--- config.mk ---
export PLATFORM = ihp-sg13g2
export DESIGN_NAME = wb_cal_ctrl
export DESIGN_NICKNAME = d
export VERILOG_FILES = /design/src/rtl/wb_cal_ctrl_pkg.sv /design/src/rtl/wb_seq_div.sv /design/src/rtl/wb_cal_ctrl.sv
export SDC_FILE = /design/constraint.sdc
export NUM_CORES = 1
export LEC_CHECK = 0
export BUFFER_PORTS_ARGS = -buffer_cell sg13g2_buf_4
export CAP_MARGIN = 20
export CORE_ASPECT_RATIO = 0.7
export CORE_MARGIN = 35
export CORE_UTILIZATION = 50
export CTS_CLUSTER_DIAMETER = 100
export DETAILED_ROUTE_END_ITERATION = 10
export PLACE_DENSITY = 0.8
export SLEW_MARGIN = 20
export SYNTH_ARGS = -nofsm -noshare
export SYNTH_HDL_FRONTEND = slang
export SYNTH_SLANG_ARGS = --single-unit
export TNS_END_PERCENT = 20
--- constraint.sdc ---
create_clock -name clk_i -period 2 [get_ports clk_i]
set_input_delay 0 -clock clk_i [delete_from_list [all_inputs] [get_ports clk_i]]
set_output_delay 0 -clock clk_i [all_outputs]
set_load 0.005 [all_outputs]
--- src/rtl/wb_cal_ctrl_pkg.sv ---
// rtl/wb_cal_ctrl_pkg.sv - shared mode/state encodings and unity coefficient for the white-balance calibrator
package wb_cal_ctrl_pkg;

    typedef enum logic [1:0] {
        MODE_MANUAL  = 2'd0,
        MODE_AUTO    = 2'd1,
        MODE_ONESHOT = 2'd2,
        MODE_BYPASS  = 2'd3
    } cal_mode_e;

    typedef enum logic [2:0] {
        ST_IDLE     = 3'd0,
        ST_WAIT_SOF = 3'd1,
        ST_ACCUM    = 3'd2,
        ST_DIV_R    = 3'd3,
        ST_DIV_B    = 3'd4,
        ST_APPLY    = 3'd5
    } cal_state_e;

    // Gain of 1.0 in unsigned fixed point with frac_w fractional bits.
    function automatic logic [31:0] unity_coef(input int frac_w);
        return 32'd1 << frac_w;
    endfunction

endpackage

--- src/rtl/wb_seq_div.sv ---
// rtl/wb_seq_div.sv - restoring divider, one quotient bit per cycle, saturating quotient
module wb_seq_div #(
    parameter int DIVD_W = 42,
    parameter int DIVS_W = 32,
    parameter int QUO_W  = 16
) (
    input  logic              clk_i,
    input  logic              rst_i,
    input  logic              start_i,
    input  logic [DIVD_W-1:0] dividend_i,
    input  logic [DIVS_W-1:0] divisor_i,
    output logic              done_o,
    output logic [QUO_W-1:0]  quotient_o
);

    localparam int CNT_W = $clog2(DIVD_W + 1);

    logic [DIVD_W-1:0] quo;
    logic [DIVS_W-1:0] rem;
    logic [DIVS_W-1:0] dvs;
    logic [CNT_W-1:0]  cnt;
    logic              busy;
    logic [DIVS_W:0]   trial;
    logic              fits;
    logic [DIVS_W-1:0] rem_nxt;
    logic [DIVD_W-1:0] quo_nxt;

    function automatic logic [QUO_W-1:0] sat_quo(input logic [DIVD_W-1:0] q);
        return (|q[DIVD_W-1:QUO_W]) ? {QUO_W{1'b1}} : q[QUO_W-1:0];
    endfunction

    // One restoring step: shift in the next dividend bit and subtract when it fits.
    always_comb begin
        trial   = {rem, quo[DIVD_W-1]};
        fits    = (trial >= {1'b0, dvs});
        rem_nxt = fits ? DIVS_W'(trial - {1'b0, dvs}) : trial[DIVS_W-1:0];
        quo_nxt = {quo[DIVD_W-2:0], fits};
    end

    // Iteration control; a new start always restarts, a zero divisor answers all-ones at once.
    always_ff @(posedge clk_i) begin
        if (rst_i) begin
            quo        <= '0;
            rem        <= '0;
            dvs        <= '0;
            cnt        <= '0;
            busy       <= 1'b0;
            done_o     <= 1'b0;
            quotient_o <= '0;
        end else begin
            done_o <= 1'b0;
            if (start_i) begin
                if (divisor_i == '0) begin
                    quotient_o <= {QUO_W{1'b1}};
                    done_o     <= 1'b1;
                    busy       <= 1'b0;
                end else begin
                    quo  <= dividend_i;
                    rem  <= '0;
                    dvs  <= divisor_i;
                    cnt  <= CNT_W'(DIVD_W);
                    busy <= 1'b1;
                end
            end else if (busy) begin
                quo <= quo_nxt;
                rem <= rem_nxt;
                cnt <= cnt - 1'b1;
                if (cnt == CNT_W'(1)) begin
                    busy       <= 1'b0;
                    done_o     <= 1'b1;
                    quotient_o <= sat_quo(quo_nxt);
                end
            end
        end
    end

endmodule

--- src/rtl/wb_cal_ctrl.sv ---
// rtl/wb_cal_ctrl.sv - white-balance calibration controller; WB_CAL_CLIP_EXCLUDE_EN skips clipped pixels
module wb_cal_ctrl
    import wb_cal_ctrl_pkg::*;
#(
    parameter int PX_WIDTH   = 10,
    parameter int FRAME_PX_W = 22,
    parameter int FRAC_W     = 10,
    parameter int COEF_W     = 16
) (
    input  logic                clk_i,
    input  logic                rst_i,
    input  logic [1:0]          mode_i,
    input  logic                cal_stb_i,
    input  logic [1:0]          man_sel_i,
    input  logic [31:0]         man_coef_i,
    input  logic                man_lock_i,
    input  logic                px_valid_i,
    input  logic                sof_i,
    input  logic [PX_WIDTH-1:0] r_i,
    input  logic [PX_WIDTH-1:0] g_i,
    input  logic [PX_WIDTH-1:0] b_i,
    output logic [COEF_W-1:0]   coef_r_o,
    output logic [COEF_W-1:0]   coef_g_o,
    output logic [COEF_W-1:0]   coef_b_o,
    output logic                coef_upd_o,
    output logic                busy_o,
    output logic [31:0]         cur_coef_o
);

    localparam int SUM_W  = PX_WIDTH + FRAME_PX_W;
    localparam int DIVD_W = SUM_W + FRAC_W;
    localparam logic [COEF_W-1:0] UNITY = COEF_W'(unity_coef(FRAC_W));

    cal_mode_e         mode;
    cal_state_e        state;
    logic              sof;
    logic              px_ok;
    logic              run_ok;
    logic [SUM_W-1:0]  sum_r, sum_g, sum_b;
    logic [COEF_W-1:0] pend_r, pend_b;
    logic [COEF_W-1:0] stage_r, stage_g, stage_b;
    logic              div_start;
    logic              div_done;
    logic [COEF_W-1:0] div_quo;
    logic [SUM_W-1:0]  div_divisor;
    logic [DIVD_W-1:0] div_dividend;
    logic              unused_coef_hi;

    assign mode           = cal_mode_e'(mode_i);
    assign sof            = px_valid_i && sof_i;
    assign run_ok         = (mode == MODE_AUTO) || (mode == MODE_ONESHOT);
    assign busy_o         = (state != ST_IDLE);
    assign unused_coef_hi = ^man_coef_i[31:COEF_W];

`ifdef WB_CAL_CLIP_EXCLUDE_EN
    assign px_ok = !((r_i == '1) || (g_i == '1) || (b_i == '1));
`else
    assign px_ok = 1'b1;
`endif

    function automatic logic [SUM_W-1:0] sat_add(input logic [SUM_W-1:0] s, input logic [PX_WIDTH-1:0] p);
        logic [SUM_W:0] t;
        t = {1'b0, s} + (SUM_W + 1)'(p);
        return t[SUM_W] ? {SUM_W{1'b1}} : t[SUM_W-1:0];
    endfunction

    // R and B gains share one divider; the state picks which channel is the divisor.
    assign div_divisor  = (state == ST_DIV_B) ? sum_b : sum_r;
    assign div_dividend = {sum_g, {FRAC_W{1'b0}}};

    wb_seq_div #(
        .DIVD_W(DIVD_W),
        .DIVS_W(SUM_W),
        .QUO_W (COEF_W)
    ) u_div (
        .clk_i     (clk_i),
        .rst_i     (rst_i),
        .start_i   (div_start),
        .dividend_i(div_dividend),
        .divisor_i (div_divisor),
        .done_o    (div_done),
        .quotient_o(div_quo)
    );

    // Manual/bypass coefficient paths plus the calibration FSM; active gains move only on sof.
    always_ff @(posedge clk_i) begin
        if (rst_i) begin
            state      <= ST_IDLE;
            sum_r      <= '0;
            sum_g      <= '0;
            sum_b      <= '0;
            coef_r_o   <= UNITY;
            coef_g_o   <= UNITY;
            coef_b_o   <= UNITY;
            pend_r     <= UNITY;
            pend_b     <= UNITY;
            stage_r    <= UNITY;
            stage_g    <= UNITY;
            stage_b    <= UNITY;
            coef_upd_o <= 1'b0;
            div_start  <= 1'b0;
        end else begin
            coef_upd_o <= 1'b0;
            div_start  <= 1'b0;

            if (mode == MODE_MANUAL && !man_lock_i) begin
                case (man_sel_i)
                    2'd0:    stage_r <= man_coef_i[COEF_W-1:0];
                    2'd1:    stage_g <= man_coef_i[COEF_W-1:0];
                    2'd2:    stage_b <= man_coef_i[COEF_W-1:0];
                    default: ;
                endcase
            end

            if (sof && mode == MODE_MANUAL) begin
                coef_r_o   <= stage_r;
                coef_g_o   <= stage_g;
                coef_b_o   <= stage_b;
                coef_upd_o <= 1'b1;
            end else if (sof && mode == MODE_BYPASS) begin
                coef_r_o   <= UNITY;
                coef_g_o   <= UNITY;
                coef_b_o   <= UNITY;
                coef_upd_o <= 1'b1;
            end

            if (state != ST_IDLE && !run_ok) begin
                state <= ST_IDLE;
            end else begin
                case (state)
                    ST_IDLE: begin
                        if (mode == MODE_AUTO || (mode == MODE_ONESHOT && cal_stb_i))
                            state <= ST_WAIT_SOF;
                    end
                    ST_WAIT_SOF: begin
                        if (sof) begin
                            sum_r <= px_ok ? SUM_W'(r_i) : '0;
                            sum_g <= px_ok ? SUM_W'(g_i) : '0;
                            sum_b <= px_ok ? SUM_W'(b_i) : '0;
                            state <= ST_ACCUM;
                        end
                    end
                    ST_ACCUM: begin
                        if (sof) begin
                            state     <= ST_DIV_R;
                            div_start <= 1'b1;
                        end else if (px_valid_i && px_ok) begin
                            sum_r <= sat_add(sum_r, r_i);
                            sum_g <= sat_add(sum_g, g_i);
                            sum_b <= sat_add(sum_b, b_i);
                        end
                    end
                    ST_DIV_R: begin
                        if (div_done && !div_start) begin
                            pend_r    <= div_quo;
                            state     <= ST_DIV_B;
                            div_start <= 1'b1;
                        end
                    end
                    ST_DIV_B: begin
                        if (div_done && !div_start) begin
                            pend_b <= div_quo;
                            state  <= ST_APPLY;
                        end
                    end
                    ST_APPLY: begin
                        if (sof) begin
                            coef_r_o   <= pend_r;
                            coef_g_o   <= UNITY;
                            coef_b_o   <= pend_b;
                            coef_upd_o <= 1'b1;
                            if (mode == MODE_AUTO) begin
                                sum_r <= px_ok ? SUM_W'(r_i) : '0;
                                sum_g <= px_ok ? SUM_W'(g_i) : '0;
                                sum_b <= px_ok ? SUM_W'(b_i) : '0;
                                state <= ST_ACCUM;
                            end else begin
                                state <= ST_IDLE;
                            end
                        end
                    end
                    default: state <= ST_IDLE;
                endcase
            end
        end
    end

    // Read-back of the active gain for the selected channel.
    always_comb begin
        cur_coef_o = 32'd0;
        case (man_sel_i)
            2'd0:    cur_coef_o = 32'(coef_r_o);
            2'd1:    cur_coef_o = 32'(coef_g_o);
            2'd2:    cur_coef_o = 32'(coef_b_o);
            default: cur_coef_o = 32'd0;
        endcase
    end

endmodule
--- ihp-sg13g2_excerpts/config.mk ---
# Excerpt of ihp-sg13g2/config.mk
# The design's config.mk overrides what is set with ?=.
export DONT_USE_CELLS += \
sg13g2_lgcp_1 \
sg13g2_sighold \
sg13g2_slgcp_1 \
sg13g2_dfrbp_2
export IO_PLACER_V ?= Metal2
export IO_PLACER_H ?= Metal3
export MIN_ROUTING_LAYER    ?= Metal2
export MAX_ROUTING_LAYER    ?= Metal5
--- ihp-sg13g2_excerpts/tech.lef ---
# Excerpt of ihp-sg13g2/lef/sg13g2_tech.lef
LAYER Metal1
  TYPE ROUTING ;
  DIRECTION HORIZONTAL ;
  PITCH 0.42 ;
  WIDTH 0.16 ;
END Metal1
LAYER Metal2
  TYPE ROUTING ;
  DIRECTION VERTICAL ;
  PITCH 0.48 ;
  WIDTH 0.20 ;
END Metal2
LAYER Metal3
  TYPE ROUTING ;
  DIRECTION HORIZONTAL ;
  PITCH 0.42 ;
  WIDTH 0.20 ;
END Metal3
LAYER Metal4
  TYPE ROUTING ;
  DIRECTION VERTICAL ;
  PITCH 0.48 ;
  WIDTH 0.20 ;
END Metal4
LAYER Metal5
  TYPE ROUTING ;
  DIRECTION HORIZONTAL ;
  PITCH 0.42 ;
  WIDTH 0.20 ;
END Metal5
# Excerpt of ihp-sg13g2/lef/sg13g2_stdcell.lef
SITE CoreSite
  CLASS CORE ;
  SIZE 0.48 BY 3.78 ;
END CoreSite
--- ihp-sg13g2_excerpts/setRC.tcl ---
# Excerpt of ihp-sg13g2/setRC.tcl
# kohm/um and pF/um, for estimates until the routed wires are extracted.
set_layer_rc -layer Metal2 -resistance 2.53519E-03 -capacitance 1.69121E-04
set_layer_rc -layer Metal3 -resistance 1.54329E-03 -capacitance 1.82832E-04
set_layer_rc -layer Metal4 -resistance 6.31424E-04 -capacitance 1.66454E-04
set_layer_rc -layer Metal5 -resistance 6.84051E-04 -capacitance 8.57431E-05
set_wire_rc -signal -resistance 2.07259E-03 -capacitance 1.73072E-04
set_wire_rc -clock -resistance 2.48603E-03 -capacitance 1.44812E-04
--- ihp-sg13g2_excerpts/cells.lib ---
/* Parts of the Liberty data used for synthesis and timing (excerpt, values as in the source).
   Cells: for some kinds of gate, the type with the most instances after synthesis of run 1. It also
   covers part of the worst setup path after synthesis of run 1. Some of that path's arcs have their
   delay table, with only the index points near the path's slews and loads. Where several tables fit
   an arc's edges, the slowest sets its delay; tables that set no delay on this path are left out.
   Further tables are examples, with their first few index points only. Everything else is left out.
   */
/* ihp-sg13g2/lib/sg13g2_stdcell_typ_1p20V_25C.lib */
library (sg13g2_stdcell_typ_1p20V_25C) {
  delay_model : table_lookup;
  capacitive_load_unit (1,pf);
  leakage_power_unit : "1pW";
  time_unit : "1ns";
  voltage_unit : "1V";
  nom_temperature : 25;
  nom_voltage : 1.2;
  operating_conditions (sg13g2_stdcell_typ_1p20V_25C) {
    process : 1;
    temperature : 25;
    voltage : 1.2;
  }
  lu_table_template (TIMING_DELAY_7x7ds1) {
    variable_1 : input_net_transition;
    variable_2 : total_output_net_capacitance;
  }
  power_lut_template (passive_POWER_7x1ds1) {
    variable_1 : input_transition_time;
  }
  cell (sg13g2_a21oi_1) {
    area : 9.072;
    cell_leakage_power : 114.477;
    pin (Y) {
      direction : "output";
      function : "!((A1*A2)+B1)";
    }
    pin (A1) {
      direction : "input";
      capacitance : 0.00301392;
    }
    pin (A2) {
      direction : "input";
      capacitance : 0.00304949;
    }
    pin (B1) {
      direction : "input";
      capacitance : 0.00287829;
    }
  }
  cell (sg13g2_a221oi_1) {
    area : 14.5152;
    pin (Y) {
      direction : "output";
      function : "!((A1*A2)+(B1*B2)+C1)";
      timing () {
        related_pin : "B1";
        timing_sense : negative_unate;
        timing_type : combinational;
        when : "(A1 * !A2 * B2 * !C1)";
        cell_rise (TIMING_DELAY_7x7ds1) {
          index_1 ("0.0186, 0.0966");
          index_2 ("0.001, 0.0234");
          values ( \
            "0.0954356, 0.296232", \
            "0.122105, 0.32595" \
          );
        }
      }
    }
    pin (A1) {
      direction : "input";
      capacitance : 0.00296655;
    }
    pin (A2) {
      direction : "input";
      capacitance : 0.00300247;
    }
    pin (B1) {
      direction : "input";
      capacitance : 0.00292453;
    }
    pin (B2) {
      direction : "input";
      capacitance : 0.00302059;
    }
    pin (C1) {
      direction : "input";
      capacitance : 0.0028559;
    }
  }
  cell (sg13g2_buf_1) {
    area : 7.2576;
    cell_leakage_power : 110.317;
    pin (X) {
      direction : "output";
      function : "A";
    }
    pin (A) {
      direction : "input";
      capacitance : 0.00226339;
    }
  }
  cell (sg13g2_buf_4) {
    area : 14.5152;
    pin (X) {
      direction : "output";
      function : "A";
      timing () {
        related_pin : "A";
        timing_sense : positive_unate;
        timing_type : combinational;
        cell_fall (TIMING_DELAY_7x7ds1) {
          index_1 ("0.0186, 0.0966, 0.174");
          index_2 ("0.001, 0.0936, 0.156");
          values ( \
            "0.0624446, 0.126646, 0.162059", \
            "0.0998451, 0.165055, 0.200625", \
            "0.124525, 0.191821, 0.227359" \
          );
        }
      }
    }
    pin (A) {
      direction : "input";
      capacitance : 0.00370215;
    }
  }
  cell (sg13g2_dfrbpq_1) {
    area : 48.9888;
    cell_leakage_power : 510.516;
    pin (Q) {
      direction : "output";
      function : "IQ";
    }
    pin (CLK) {
      direction : "input";
      capacitance : 0.00276968;
      internal_power () {
        rise_power (passive_POWER_7x1ds1) {
          index_1 ("0.0186, 0.0966");
          values ( \
            "0.0110468, 0.0106605" \
          );
        }
      }
    }
    pin (D) {
      direction : "input";
      capacitance : 0.00141962;
    }
    pin (RESET_B) {
      direction : "input";
      capacitance : 0.00508666;
    }
    ff (IQ,IQN) {
      clear : "RESET_B'";
      clocked_on : "CLK";
      next_state : "D";
    }
  }
  cell (sg13g2_nand2_1) {
    area : 7.2576;
    cell_leakage_power : 81.2456;
    pin (Y) {
      direction : "output";
      function : "!(A*B)";
    }
    pin (A) {
      direction : "input";
      capacitance : 0.00288593;
    }
    pin (B) {
      direction : "input";
      capacitance : 0.00297812;
    }
  }
  cell (sg13g2_nand3_1) {
    area : 9.072;
    pin (Y) {
      direction : "output";
      function : "!(A*B*C)";
      timing () {
        related_pin : "C";
        timing_sense : negative_unate;
        timing_type : combinational;
        cell_fall (TIMING_DELAY_7x7ds1) {
          index_1 ("0.0186, 0.0966, 0.174");
          index_2 ("0.001, 0.0234");
          values ( \
            "0.0571511, 0.192513", \
            "0.0828929, 0.223763", \
            "0.099889, 0.250183" \
          );
        }
      }
    }
    pin (A) {
      direction : "input";
      capacitance : 0.00287977;
    }
    pin (B) {
      direction : "input";
      capacitance : 0.00300949;
    }
    pin (C) {
      direction : "input";
      capacitance : 0.00297917;
    }
  }
  cell (sg13g2_nor2_1) {
    area : 7.2576;
    cell_leakage_power : 82.9235;
    pin (Y) {
      direction : "output";
      function : "!(A+B)";
    }
    pin (A) {
      direction : "input";
      capacitance : 0.00304068;
    }
    pin (B) {
      direction : "input";
      capacitance : 0.00291906;
    }
  }
  cell (sg13g2_nor2_2) {
    area : 10.8864;
    pin (Y) {
      direction : "output";
      function : "!(A+B)";
      timing () {
        related_pin : "A";
        timing_sense : negative_unate;
        timing_type : combinational;
        cell_fall (TIMING_DELAY_7x7ds1) {
          index_1 ("0.0186, 0.0966, 0.174");
          index_2 ("0.001, 0.0234, 0.039");
          values ( \
            "0.0236448, 0.0508169, 0.0683908", \
            "0.0488899, 0.091966, 0.11369", \
            "0.0630889, 0.119788, 0.147083" \
          );
        }
      }
    }
    pin (A) {
      direction : "input";
      capacitance : 0.00580332;
    }
    pin (B) {
      direction : "input";
      capacitance : 0.00560432;
    }
  }
  cell (sg13g2_o21ai_1) {
    area : 9.072;
    pin (Y) {
      direction : "output";
      function : "!((A1+A2)*B1)";
      timing () {
        related_pin : "A1";
        timing_sense : negative_unate;
        timing_type : combinational;
        cell_fall (TIMING_DELAY_7x7ds1) {
          index_1 ("0.0186, 0.0966");
          index_2 ("0.001, 0.0234");
          values ( \
            "0.0463427, 0.141384", \
            "0.0732122, 0.176555" \
          );
        }
      }
    }
    pin (A1) {
      direction : "input";
      capacitance : 0.00337155;
    }
    pin (A2) {
      direction : "input";
      capacitance : 0.0033406;
    }
    pin (B1) {
      direction : "input";
      capacitance : 0.00320963;
    }
  }
}
Cells and area after synthesis of run 1, for the excerpt's cell types

Cells by type:

| cell type        | count | area of all instances (sq um) |
|---|---|---|
| dfrbpq_1         | 359   | 17587.0 |
| nand2_1          | 335   | 2431.3 |
| buf_1            | 313   | 2271.6 |
| a21oi_1          | 296   | 2685.3 |
| nor2_1           | 222   | 1611.2 |
| o21ai_1          | 218   | 1977.7 |
| a221oi_1         | 100   | 1451.5 |
| nand3_1          | 75    | 680.4 |
| buf_4            | 36    | 522.5 |
| nor2_2           | 4     | 43.5 |
| other types (34) | 990   | 10645.3 |
| total            | 2948  | 41907.4 |

Slew, load and delay along the worst setup path after synthesis of run 1

Ideal clock, no wire load.

Kind: flip-flop to flip-flop
Clock arrival at the launching flip-flop: 0.0000 ns

Arc by arc:

| cell type | arc      | edges        | slew at the input (ns) | load capacitance (pF) | arc delay (ns) | arrival at the output (ns) |
|---|---|---|---|---|---|---|
| dfrbpq_1  | CLK -> Q | rise -> fall | 0.0000                 | 0.0132                | 0.1750         | 0.1750 |
| nand2b_2  | A_N -> Y | fall -> fall | 0.0493                 | 0.0060                | 0.1107         | 0.2858 |
| a221oi_1  | B1 -> Y  | fall -> rise | 0.0417                 | 0.0027                | 0.1183         | 0.4041 |
| buf_2     | A -> X   | rise -> rise | 0.1038                 | 0.0168                | 0.1205         | 0.5246 |
| o21ai_1   | A1 -> Y  | rise -> fall | 0.0486                 | 0.0036                | 0.0678         | 0.5924 |
| buf_4     | A -> X   | fall -> fall | 0.0440                 | 0.0146                | 0.0841         | 0.6765 |
| a21oi_2   | A1 -> Y  | fall -> rise | 0.0271                 | 0.0144                | 0.0855         | 0.7620 |
| nand3_1   | C -> Y   | rise -> fall | 0.0939                 | 0.0036                | 0.0980         | 0.8599 |
| buf_4     | A -> X   | fall -> fall | 0.0654                 | 0.0150                | 0.0947         | 0.9546 |
| a221oi_1  | A1 -> Y  | fall -> rise | 0.0281                 | 0.0060                | 0.1553         | 1.1099 |
| nor2_1    | A -> Y   | rise -> fall | 0.1450                 | 0.0030                | 0.0682         | 1.1782 |
| a221oi_1  | B2 -> Y  | fall -> rise | 0.0436                 | 0.0039                | 0.1422         | 1.3204 |
| buf_4     | A -> X   | rise -> rise | 0.1187                 | 0.0256                | 0.1416         | 1.4620 |
| nor2_2    | A -> Y   | rise -> fall | 0.0463                 | 0.0217                | 0.0629         | 1.5249 |
| buf_8     | A -> X   | fall -> fall | 0.0490                 | 0.0253                | 0.0861         | 1.6110 |
| or4_1     | C -> X   | fall -> fall | 0.0260                 | 0.0029                | 0.1759         | 1.7869 |
| nand3_1   | C -> Y   | fall -> rise | 0.0417                 | 0.0014                | 0.0416         | 1.8285 |

Arrival: 1.8285 ns
Required time: 1.8810 ns
Path slack: 0.0525 ns

==> impl_results.md, run 1 <==
* Switching fraction of total power at 0.201
* Count of standard-cell rows at 63
* Power per standard cell area at 377 nW/µm²
* Post-place instance area at 46000 µm²
* Inserted Clock Buffers at 54
* Number of placed instances with taps included at 3431
* Port Buffers at 121
* HPWL after detailed placement at 73500 µm
* Storage element area at 17600 µm²
* Wire length of the first global-routing pass at 143000 µm
* Antenna violations before repair at 0
* Register clock-pin slew on the reported worst setup and hold paths at 0.03 ns
* Library cell used as clock root buffer: buf_16
* Total of fill cells in the finished design at 4308
* Final clock period utilization by the worst path at 1.06
* Latest clock arrival within the worst-skew pair at 0.28 ns
* Fraction of layout instances using a drive strength above 1 at 0.109
* Wirelength per Cell at 26.3 µm
* Vias in the first global route at 21700
* Maximum buffer depth of the clock tree at 3
* Remaining Overflow, GRT at 0
* Number of max-fanout violations in the final report at 0
* WS Path Type: flip-flop to flip-flop
* Type of element capturing the critical path: flip-flop
* Final setup fails at 44
* DRT Metal2 WL at 44800 µm
* Flip-flop cell with the highest count after synthesis: dfrbpq_1
* Rel. slew slack at 0.811
* Count of boundary I/O pins at 154
* Flops & latches, synth at 359
* Actual transition at the worst max-transition pin at 0.474 ns
* Max-Cap Viols at 0
* Cell-internal power at 15.1 mW
* Synthesized cell area at 41900 µm²
* Clock tree from TritonCTS: built
* Hold_ws at 0.0529 ns
* Overall power of the completed layout at 19.0 mW
* Data required time of the critical path at 2.16 ns
* Antenna violation net count after detailed routing at 0
* Relative contribution of sequential cells to total power at 0.530
* Shortest period the worst path allows at 2.12 ns
* Antenna diode instance count at 0
* Area added between synthesis and finish at 19.9%
* Area inside the core boundary at 82300 µm²
* Total length of routed Metal3 wires at 46400 µm
* Max-slew violations at 0
* Post-synthesis cell count at 2948
* Drt via density at 6.06
* Number of library cell types mapped by synthesis at 44
* Maximum number of pins on one net before global-route repair at 9
* Final estimated routing congestion in global placement at 0.506
* Final routed DRC violation total at 0
* Part of the total power dissipated in the clock network at 0.335
* Peak ir drop on the vdd network at 7.42 mV
* Worst path setup slack after routing at -0.118 ns
* Setup clock skew after layout at 0.00973 ns
* Multi-input gate area in the final layout at 20300 µm²
* Achievable Freq at 472 MHz
* Synthesis Warnings at 1
* Avg Inst Size Synth at 14.2 µm²
* Startpoint type of the worst setup path: flip-flop
* Leakage power of the design at 2280 nW
* Logic pwr share at 0.135
* Total number of H-tree levels at 3
* Routed Wire Length at 94700 µm
* Die height at 312 µm
* Width of the chip at 416 µm
* Final non-filler cell total at 3594
* Die outline area at 130000 µm²
* Clk sinks at 359
* Power spent charging and discharging nets at 3.81 mW
* Effective utilization at floorplan at 0.509
* Setup TNS at -2.33 ns
* Hold WC Path Type: input port to flip-flop
* Net count of the finished layout at 3664
* Router iterations before antenna repair at 5
* Reg-to-reg setup timing slack at -0.12 ns
* Highest fanout seen on the critical path at 5
* Hold Vio Cnt, Final at 0
* WP data arrival at 2.27 ns
* Total routing usage reported by global routing at 0.0903
* DRC violation total after the first TritonRoute iteration at 1521
* RSZ-0062 raised after global routing: true
* Violations in the final reports: setup timing
* Total Metal4 wirelength after detailed routing at 3440 µm
* Register area share after synthesis at 0.420
* Number of tapcells at 0
* Routed vias at 21800
* Post-route cell area at 50300 µm²
* Run status: finished, violations left
==> placed cells by master (no fill, tap or decap), drive strengths merged, types with 45 or more instances in the layout <==
master,n
buf,647
tiehi,359
dfrbpq,359
nand2,335
a21oi,306
nor2,226
o21ai,218
nor3,153
inv,122
a221oi,100
nor2b,99
nand3,75
and2,70
mux2,57
nand2b,56
nor4,48
xnor2,45
==> state kept, by name, indices dropped and copies added (netlist names), 3 cells and up <==
signal and cells:
u_div.quo 42, sum_b 32, sum_g 32, sum_r 32, u_div.dvs 32, u_div.rem 32, coef_b_o 16, coef_g_o 16
coef_r_o 16, pend_b 16, pend_r 16, stage_b 16, stage_g 16, stage_r 16, u_div.quotient_o 16, u_div.cnt 6
state 3
==> logic make-up (layout without fill, tap and decap cells) <==
group / after synthesis / count (layout) / share of synthesized area
and+or+nand+nor: 1230 / 1230 / 0.260
AOI/OAI and AO/OA: 707 / 707 / 0.173
buffers and inverters: 538 / 811 / 0.104
DFF: 359 / 359 / 0.420
muxes: 57 / 57 / 0.0248
xor gates and xnor gates: 55 / 55 / 0.0190
other: 2 / 375 / 0.000346
==> Yosys cell counts, types with 2 or more instances <==
| cell type | count | area, µm² |
|---|---|---|
| a21o_1 | 41 | 521 |
| a21oi_1 | 296 | 2690 |
| a21oi_2 | 10 | 145 |
| a221oi_1 | 100 | 1450 |
| a22oi_1 | 42 | 456 |
| and2_1 | 70 | 635 |
| and3_1 | 28 | 356 |
| and4_1 | 13 | 189 |
| and4_2 | 3 | 49.0 |
| buf_1 | 313 | 2270 |
| buf_16 | 2 | 90.7 |
| buf_2 | 52 | 472 |
| buf_4 | 36 | 523 |
| buf_8 | 13 | 307 |
| dfrbpq_1 | 359 | 17600 |
| inv_1 | 120 | 653 |
| mux2_1 | 55 | 998 |
| mux2_2 | 2 | 39.9 |
| nand2_1 | 335 | 2430 |
| nand2b_1 | 54 | 490 |
| nand2b_2 | 2 | 29.0 |
| nand3_1 | 75 | 680 |
| nand3b_1 | 22 | 279 |
| nand4_1 | 33 | 359 |
| nor2_1 | 222 | 1610 |
| nor2_2 | 4 | 43.5 |
| nor2b_1 | 93 | 844 |
| nor2b_2 | 6 | 76.2 |
| nor3_1 | 142 | 1290 |
| nor3_2 | 11 | 180 |
| nor4_1 | 42 | 457 |
| nor4_2 | 6 | 131 |
| o21ai_1 | 218 | 1980 |
| or2_1 | 37 | 336 |
| or2_2 | 2 | 21.8 |
| or3_1 | 14 | 178 |
| or4_1 | 15 | 218 |
| xnor2_1 | 45 | 653 |
| xor2_1 | 10 | 145 |
==> metrics by stage <==
step | util | worst slack, ns
2_1_floorplan | - | 0.0525
3_3_place_gp | 0.559 | -0.0296
3_5_place_dp | 0.559 | -0.0908
4_1_cts | 0.603 | -0.0634
5_1_grt | 0.611 | -0.250
6_report | 0.611 | -0.118
==> power by group through the flow <==
stage / Sequential [mW] / Combinational [mW] / Clock, mW
floorplan: 10.1 / 1.65 / 0
global placement: 10.1 / 2.20 / 0
detailed placement: 10.1 / 2.25 / 0
CTS: 10.0 / 2.39 / 6.37
global route: 10.1 / 2.78 / 6.63
finish: 10.0 / 2.56 / 6.35
==> per-layer routing <==
metal   vias up  track usage  share of wire
Metal5        -            0        0.00084
Metal4       14      0.00131          0.036
Metal3      655        0.166           0.49
Metal2     9914        0.197           0.47
Metal1    11200            -              -
==> final cells by class <==
class	instances	share of cell area
Clock inverter	1	0.000108
Sequential cell	359	0.350
Timing Repair Buffer	632	0.127
Clock buffer	57	0.0514
Inverter	121	0.0131
Multi-Input combinational cell	2049	0.404
Tie cell	375	0.0541
==> worst max-delay path, stage by stage (launching register included) <==
cell	delay (ns)
dfrbpq_1	0.19
xnor2_1	0.11
nand4_1	0.16
buf_2	0.12
a21oi_2	0.07
o21ai_1	0.09
a21o_1	0.16
a22oi_1	0.13
o21ai_1	0.11
a221oi_1	0.23
buf_4	0.18
nor2_2	0.09
buf_1	0.12
a22oi_1	0.11
nand4_1	0.12
==> what timing repair did <==
item	CTS	global route
setup buffers	28	45
setup endpoints to repair	78	201
pin swaps	23	84
hold buffers	42	0
gates resized for setup	22	85
hold endpoints to repair	74	0
cloned	0	0
==> final timing paths <==
path	endpoint	cells after the start	from
worst max-delay path	u_div.rem[23]	14	u_div.rem[12]
worst min register to register	pend_b[12]	2	pend_b[12]
worst min-delay path	state[0]	3	rst_i
worst max register to register	u_div.rem[23]	14	u_div.rem[12]
Power figures use the tool's default switching activity.
==> run 2: changes to the inputs <==
CORE_ASPECT_RATIO = 1.25   (was 0.7)
==> run 2 against run 1 <==
Compared with the run above: the flow still finishes with violations (setup timing); count of clock-buffer cells in the layout grew 1; register-to-register slack got worse by 0.03 ns; final area fell by 1.0%; sequential share of layout area up 0.33 points; hold slack improved by 0.048 ns; sequential cell count unchanged; first-iteration DRC count is 17% lower; critical path depth increased by 1; total power shrank 0.59%; final cell count decreased by 1.6%.
==> impl_results.md, run 2 (synthesis gave the netlist of run 1 again) <==
* Run status: finished, violations left
* Violations in the final reports: setup timing
* Switching fraction of total power at 0.197 (-0.00409)
* Leakage power of the design at 2300 nW (+0.83%)
* Wirelength per Cell at 24.3 µm (-7.7%)
* DRC violation total after the first TritonRoute iteration at 1261 (-17%)
* Area inside the core boundary at 82100 µm² (-0.19%)
* Latest clock arrival within the worst-skew pair at 0.28 ns (about the same)
* Total routing usage reported by global routing at 0.0838 (-0.00654)
* Dominant cell type by count on the critical path: a221oi_1
* Net count of the finished layout at 3605 (-1.6%)
* Rel. slew slack at 0.822 (+0.0105)
* Actual transition at the worst max-transition pin at 0.447 ns (-0.0264 ns)
* Die height at 394 µm (+26%)
* Antenna diode instance count at 0 (unchanged)
* Part of the total power dissipated in the clock network at 0.340 (+0.005)
* Peak ir drop on the vdd network at 8.89 mV (+20%)
* Library cell used as clock root buffer: buf_16
* WS Path Type: flip-flop to flip-flop
* Max-slew violations at 0 (unchanged)
* Count of boundary I/O pins at 154 (unchanged)
* Final setup fails at 33 (-25%)
* Worst path cell trace: nand2b_2 > a221oi_1 > buf_2 > o21ai_1 > a21oi_2 > nand3_1 > buf_4 > a221oi_1 > nor2_1 > a221oi_1 > buf_4 > nor2_2 > buf_2 > or4_1 > nand3_1
* Final clock period utilization by the worst path at 1.08 (+0.0164)
* Setup TNS at -3.02 ns (-0.689 ns)
* Startpoint type of the worst setup path: flip-flop
* Count of standard-cell rows at 84 (+33%)
* Inserted Clock Buffers at 55 (+1.9%)
* Antenna violations before repair at 0 (unchanged)
* Number of tapcells at 0 (unchanged)
* Most common library cell in the layout ignoring fill and taps: tiehi
* Antenna violation net count after detailed routing at 0 (unchanged)
* Vias in the first global route at 20400 (-5.9%)
* WP buf/inv at 4 (+1)
* Maximum buffer depth of the clock tree at 3 (unchanged)
* Achievable Freq at 465 MHz (-1.5%)
* Total of fill cells in the finished design at 4335 (+0.63%)
* Area added between synthesis and finish at 18.7%
* Drt via density at 6.00 (-1.0%)
* Hold WC Path Type: input port to flip-flop
* Clock tree from TritonCTS: built
* Worst path setup slack after routing at -0.150 ns (-0.0327 ns)
* Width of the chip at 329 µm (-21%)
* Highest fanout seen on the critical path at 6 (+1)
* Logic pwr share at 0.127 (-0.008)
* WP data arrival at 2.31 ns (+0.04 ns)
* Hold_ws at 0.101 ns (+0.0476 ns)
* Final estimated routing congestion in global placement at 0.544 (+7.4%)
* Relative contribution of sequential cells to total power at 0.532 (+0.002)
* Type of element capturing the critical path: flip-flop
* Number of max-fanout violations in the final report at 0 (unchanged)
* Hold Vio Cnt, Final at 0 (unchanged)
* Remaining Overflow, GRT at 0 (unchanged)
* RSZ-0062 raised after global routing: true
* Crit-path leading delay family: compound AO/OA/AOI/OAI gates
* Cell-internal power at 15.1 mW (about the same)
* Max-Cap Viols at 0 (unchanged)
* Final routed DRC violation total at 0 (unchanged)
* Setup clock skew after layout at 0.00938 ns (-0.000344 ns)
* Critical Path Slowest Stage Cell: or4_1
* HPWL after detailed placement at 66600 µm (-9.4%)
* Commonest cells after routing, fill and taps aside: 359 x tiehi, 355 x dfrbpq_1, 331 x nand2_1, 323 x buf_1, 292 x a21oi_1
* Register clock-pin slew on the reported worst setup and hold paths at 0.03 ns (about the same)
* Top reg by flops: u_div.quo
* Routed Wire Length at 86000 µm (-9.2%)
* Largest stage delay, worst path at 0.20 ns (-0.03 ns)
* Effective utilization at floorplan at 0.510 (+0.000945)
* Wire length of the first global-routing pass at 133000 µm (-6.6%)
* Clk sinks at 359 (unchanged)
* Flip-flop count of the largest register, all copies and words added at 42 (unchanged)
* Fraction of layout instances using a drive strength above 1 at 0.0970 (-0.0120)
* Power spent charging and discharging nets at 3.71 mW (-2.6%)
* Port Buffers at 121 (unchanged)
* Shortest period the worst path allows at 2.15 ns (+0.0327 ns)
* Total number of H-tree levels at 3 (unchanged)
* Die outline area at 130000 µm² (-0.30%)
* Power per standard cell area at 379 nW/µm² (+0.44%)
* Maximum number of pins on one net before global-route repair at 9 (unchanged)
* Router iterations before antenna repair at 5 (unchanged)
* Data required time of the critical path at 2.16 ns (about the same)
* Routed vias at 21200 (-2.6%)
run 2: cell types whose count changed in the layout (fill, tap and decap cells not counted), moves of 8 or more:
cell | previous run | this run
buf_1 | 372 | 323
buf_2 | 64 | 46
nor3_1 | 124 | 136
nor3_2 | 29 | 17
dfrbpq_1 | 347 | 355
dfrbpq_2 | 12 | 4
run 2: worst register-to-register path, delay by kind of cell (launching register included):
family                 cells  stage delay (ns)
AOI/OAI and AO/OA          5             0.66
and+or+nand+nor            6             0.63
buffers and inverters      4             0.54
DFF                        1             0.18
run 2: final cells by class:
type,instances,area [µm²],area share
Multi-Input combinational cell,2049,20100,0.404
Sequential cell,359,17600,0.354
Timing Repair Buffer,572,6010,0.121
Tie cell,375,2720,0.0547
Clock buffer,58,2630,0.0529
Inverter,121,660,0.0133
Clock inverter,1,10.9,0.000219
run 2: stage by stage:
step | area, µm² | total power, mW | std cells | setup slack, ns | utilization
CTS | 49500 | 18.8 | 3520 | -0.0845 | 0.602
global placement | 46000 | 12.3 | 3406 | -0.0937 | 0.560
finish | 49800 | 18.8 | 3535 | -0.150 | 0.606
detailed placement | 46000 | 12.3 | 3406 | -0.192 | 0.560
floorplan | 44600 | 11.7 | 3321 | 0.0525 | -
global route | 49800 | 19.4 | 3535 | -0.281 | 0.606
run 2: per-layer routing:
layer	vias to the layer above	GRT usage	wire length (µm)
Metal1	11100	-	-
Metal2	9510	0.215	45700
Metal3	623	0.128	36700
Metal4	2	0.000682	3630
Metal5	-	0	7
run 2: timing repair:
action	4_1_cts	5_1_grt
hold endpoints to repair	75	0
cloned	0	0
resized for setup	14	32
setup buffers	13	15
pin swaps	35	44
setup endpoints to repair	43	180
hold buffers	43	0
run 2: worst paths after layout:
check	start	slack, ns	end	cells past startpoint
worst min-delay path	man_sel_i[1]	0.10	stage_r[5]	4
worst min register to register	stage_g[13]	0.30	stage_g[13]	2
worst max-delay path	u_div.dvs[1]	-0.15	u_div.rem[12]	15
worst max register to register	u_div.dvs[1]	-0.15	u_div.rem[12]	15
run 2: power by group through the flow:
stage / logic (mW) / registers (mW) / clock network (mW)
after floorplan: 1.65 / 10.1 / 0
after global routing: 2.64 / 10.0 / 6.72
after CTS: 2.34 / 10.0 / 6.46
after detailed placement: 2.22 / 10.1 / 0
final: 2.40 / 10.0 / 6.41
after global placement: 2.19 / 10.1 / 0
==> run 3: changes to the inputs <==
BUFFER_PORTS_ARGS = -buffer_cell sg13g2_buf_2   (was -buffer_cell sg13g2_buf_4)
clock period = 1.9 ns   (was 2 ns; I/O delays follow)
==> run 3 against run 2 <==
Compared with the run above: the flow still finishes with violations (setup timing); hold slack got worse by 0.058 ns; clock power increased by 5.3%; critical path depth down 1; sequential cell count did not move; largest power group unchanged; clock skew increased by 0.0014 ns; setup slack worse by 0.070 ns; critical path type unchanged; total power increased by 5.8%; wire length is 1.7% higher.
==> impl_results.md, run 3 (synthesis gave the netlist of run 1 again) <==
* Run status: finished, violations left
* Violations in the final reports: setup timing
* Wirelength per Cell at 23.9 µm (-1.9%)
* HPWL after detailed placement at 67700 µm (+1.7%)
* Number of placed instances with taps included at 3533 (+3.7%)
* Data required time of the critical path at 2.04 ns (-0.12 ns)
* Rel. slew slack at 0.820 (-0.00183)
* Reg-to-reg setup timing slack at -0.22 ns (-0.07 ns)
* Worst path cell trace: buf_8 > nand2b_1 > a221oi_1 > a21oi_2 > o21ai_1 > a21o_1 > a22oi_1 > o21ai_1 > a221oi_1 > buf_4 > nor2_2 > buf_4 > or4_1 > nand4_1
* Die outline area at 130000 µm² (unchanged)
* Remaining Overflow, GRT at 0 (unchanged)
* Router iterations before antenna repair at 5 (unchanged)
* Fraction of layout instances using a drive strength above 1 at 0.108 (+0.0108)
* Hold WC Path Type: input port to flip-flop
* Count of boundary I/O pins at 154 (unchanged)
* Reg-to-reg startpoint: u_div.rem[11]
* Final setup fails at 55 (+67%)
* Antenna violations before repair at 0 (unchanged)
* Worst path setup slack after routing at -0.221 ns (-0.0702 ns)
* Power per standard cell area at 397 nW/µm² (+4.7%)
* Area added between synthesis and finish at 20.0%
* Final estimated routing congestion in global placement at 0.537 (-1.2%)
* Commonest cells after routing, fill and taps aside: 435 x buf_1, 359 x tiehi, 352 x dfrbpq_1, 331 x nand2_1, 278 x a21oi_1
* Final non-filler cell total at 3664 (+3.6%)
* Number of max-fanout violations in the final report at 0 (unchanged)
* Top reg by flops: u_div.quo
* Worst reg-to-reg path cell count at 14 (-1)
* Hold_ws at 0.0421 ns (-0.0584 ns)
* Actual transition at the worst max-transition pin at 0.452 ns (+0.00459 ns)
* Largest stage delay, worst path at 0.20 ns (about the same)
* Hold Vio Cnt, Final at 0 (unchanged)
* Drt via density at 5.95 (-0.81%)
* Clock tree from TritonCTS: built
* Number of tapcells at 0 (unchanged)
* Min-Delay Path Depth at 3 (-1)
* Clk sinks at 359 (unchanged)
* Area inside the core boundary at 82100 µm² (unchanged)
* Peak ir drop on the vdd network at 12.4 mV (+40%)
* Final clock period utilization by the worst path at 1.12 (+0.0409)
* Antenna diode instance count at 0 (unchanged)
* Worst setup slack after placement at -0.235 ns (-0.0434 ns)
* Wire length of the first global-routing pass at 135000 µm (+1.5%)
* Port Buffers at 121 (unchanged)
* Inserted Clock Buffers at 55 (unchanged)
* Count of standard-cell rows at 84 (unchanged)
* Leakage power of the design at 2280 nW (-1.2%)
* WS Path Type: flip-flop to flip-flop
* Effective utilization at floorplan at 0.510 (unchanged)
* Setup clock skew after layout at 0.0108 ns (+0.00143 ns)
* WP data arrival at 2.27 ns (-0.04 ns)
* Startpoint type of the worst setup path: flip-flop
* Total of fill cells in the finished design at 4267 (-1.6%)
* Hold path endpoint: sum_b[9]
* Vias in the first global route at 21000 (+2.8%)
* Antenna violation net count after detailed routing at 0 (unchanged)
* Die height at 394 µm (unchanged)
* Register clock-pin slew on the reported worst setup and hold paths at 0.02 ns (about the same)
* Type of element capturing the critical path: flip-flop
* Width of the chip at 329 µm (unchanged)
* Maximum buffer depth of the clock tree at 3 (unchanged)
* DRC violation total after the first TritonRoute iteration at 1384 (+9.8%)
* Total routing usage reported by global routing at 0.0847 (+0.000907)
* Maximum number of pins on one net before global-route repair at 9 (unchanged)
* Latest clock arrival within the worst-skew pair at 0.28 ns (about the same)
* Highest fanout seen on the critical path at 6 (unchanged)
* Max-Cap Viols at 0 (unchanged)
* Achievable Freq at 472 MHz (+1.4%)
* Shortest period the worst path allows at 2.12 ns (-0.0298 ns)
* Flip-flop count of the largest register, all copies and words added at 42 (unchanged)
* Total number of H-tree levels at 3 (unchanged)
* Routed Wire Length at 87500 µm (+1.7%)
* Net count of the finished layout at 3734 (+3.6%)
* Library cell used as clock root buffer: buf_16
* RSZ-0062 raised after global routing: true
* Endpoint of the lowest-slack register-to-register path: u_div.rem[23]
* Most common library cell in the layout ignoring fill and taps: buf_1
* Startpoint of the lowest-slack hold path: b_i[9]
* Final routed DRC violation total at 0 (unchanged)
* Max-slew violations at 0 (unchanged)
* Critical Path Slowest Stage Cell: dfrbpq_1
* Routed vias at 21800 (+2.8%)
[run 3: changes by cell type in the layout (fill, tap and decap cells not counted), sizes merged]
cell	previous run	this run
buf	587	716
[run 3: how the worst max path moves through the flow]
stage                  startpoint  slack (ns)       endpoint  depth (start not counted)
finish              u_div.rem[11]       -0.22  u_div.rem[23]                         14
global route         u_div.dvs[1]       -0.36   u_div.rem[0]                         15
CTS                  u_div.dvs[1]       -0.17   u_div.rem[3]                         15
detailed placement   u_div.dvs[1]       -0.24  u_div.rem[30]                         14
global placement     u_div.dvs[1]       -0.15  u_div.rem[30]                         14
floorplan            u_div.dvs[1]       -0.01  u_div.rem[12]                         16
[run 3: power by group]
group	internal (mW)	switching, mW	total, mW
clock network	4.44	2.30	6.75
logic	1.07	1.58	2.65
registers	10.5	0.0803	10.6
[run 3: area by class of cell]
type / count / area [µm²] / area share
multi-input cells: 2049 / 20300 / 0.404
repair buffers: 701 / 6380 / 0.127
inverters: 121 / 660 / 0.0131
clock inverters: 1 / 10.9 / 0.000216
clock buffers: 58 / 2630 / 0.0523
flip-flops and latches: 359 / 17600 / 0.350
tie cells: 375 / 2720 / 0.0541
[run 3: layer usage]
metal   up-vias  wire (µm)  GRT usage
Metal1    11400          -          -
Metal2     9800      46600      0.216
Metal3      642      37000      0.129
Metal4        8       3830    0.00221
Metal5        -         42          0
[run 3: per-stage QoR]
step	area, µm²	TNS (ns)	power, mW	utilization
3_3_place_gp	46200	-5.36	13.0	0.562
4_1_cts	49700	-4.69	19.9	0.605
5_1_grt	50300	-20.80	20.5	0.612
2_1_floorplan	44600	-0.241	12.3	-
6_report	50300	-6.29	19.9	0.612
3_5_place_dp	46200	-8.57	13.0	0.562
[run 3: critical path: cells and delay by family (launching register included)]
kind                   cells  cell delay (ns)
AO/OA/AOI/OAI              7             0.98
AND/OR/NAND/NOR            4             0.44
buffers and inverters      3             0.38
flip-flops                 1             0.20
[run 3: timing repair]
item / 4_1_cts / 5_1_grt
endpoints found under the hold margin: 75 / 0
gates resized for setup: 16 / 89
pin swaps: 38 / 74
setup buffers: 10 / 20
setup endpoints to repair: 134 / 215
cloned: 0 / 0
hold buffers: 43 / 0
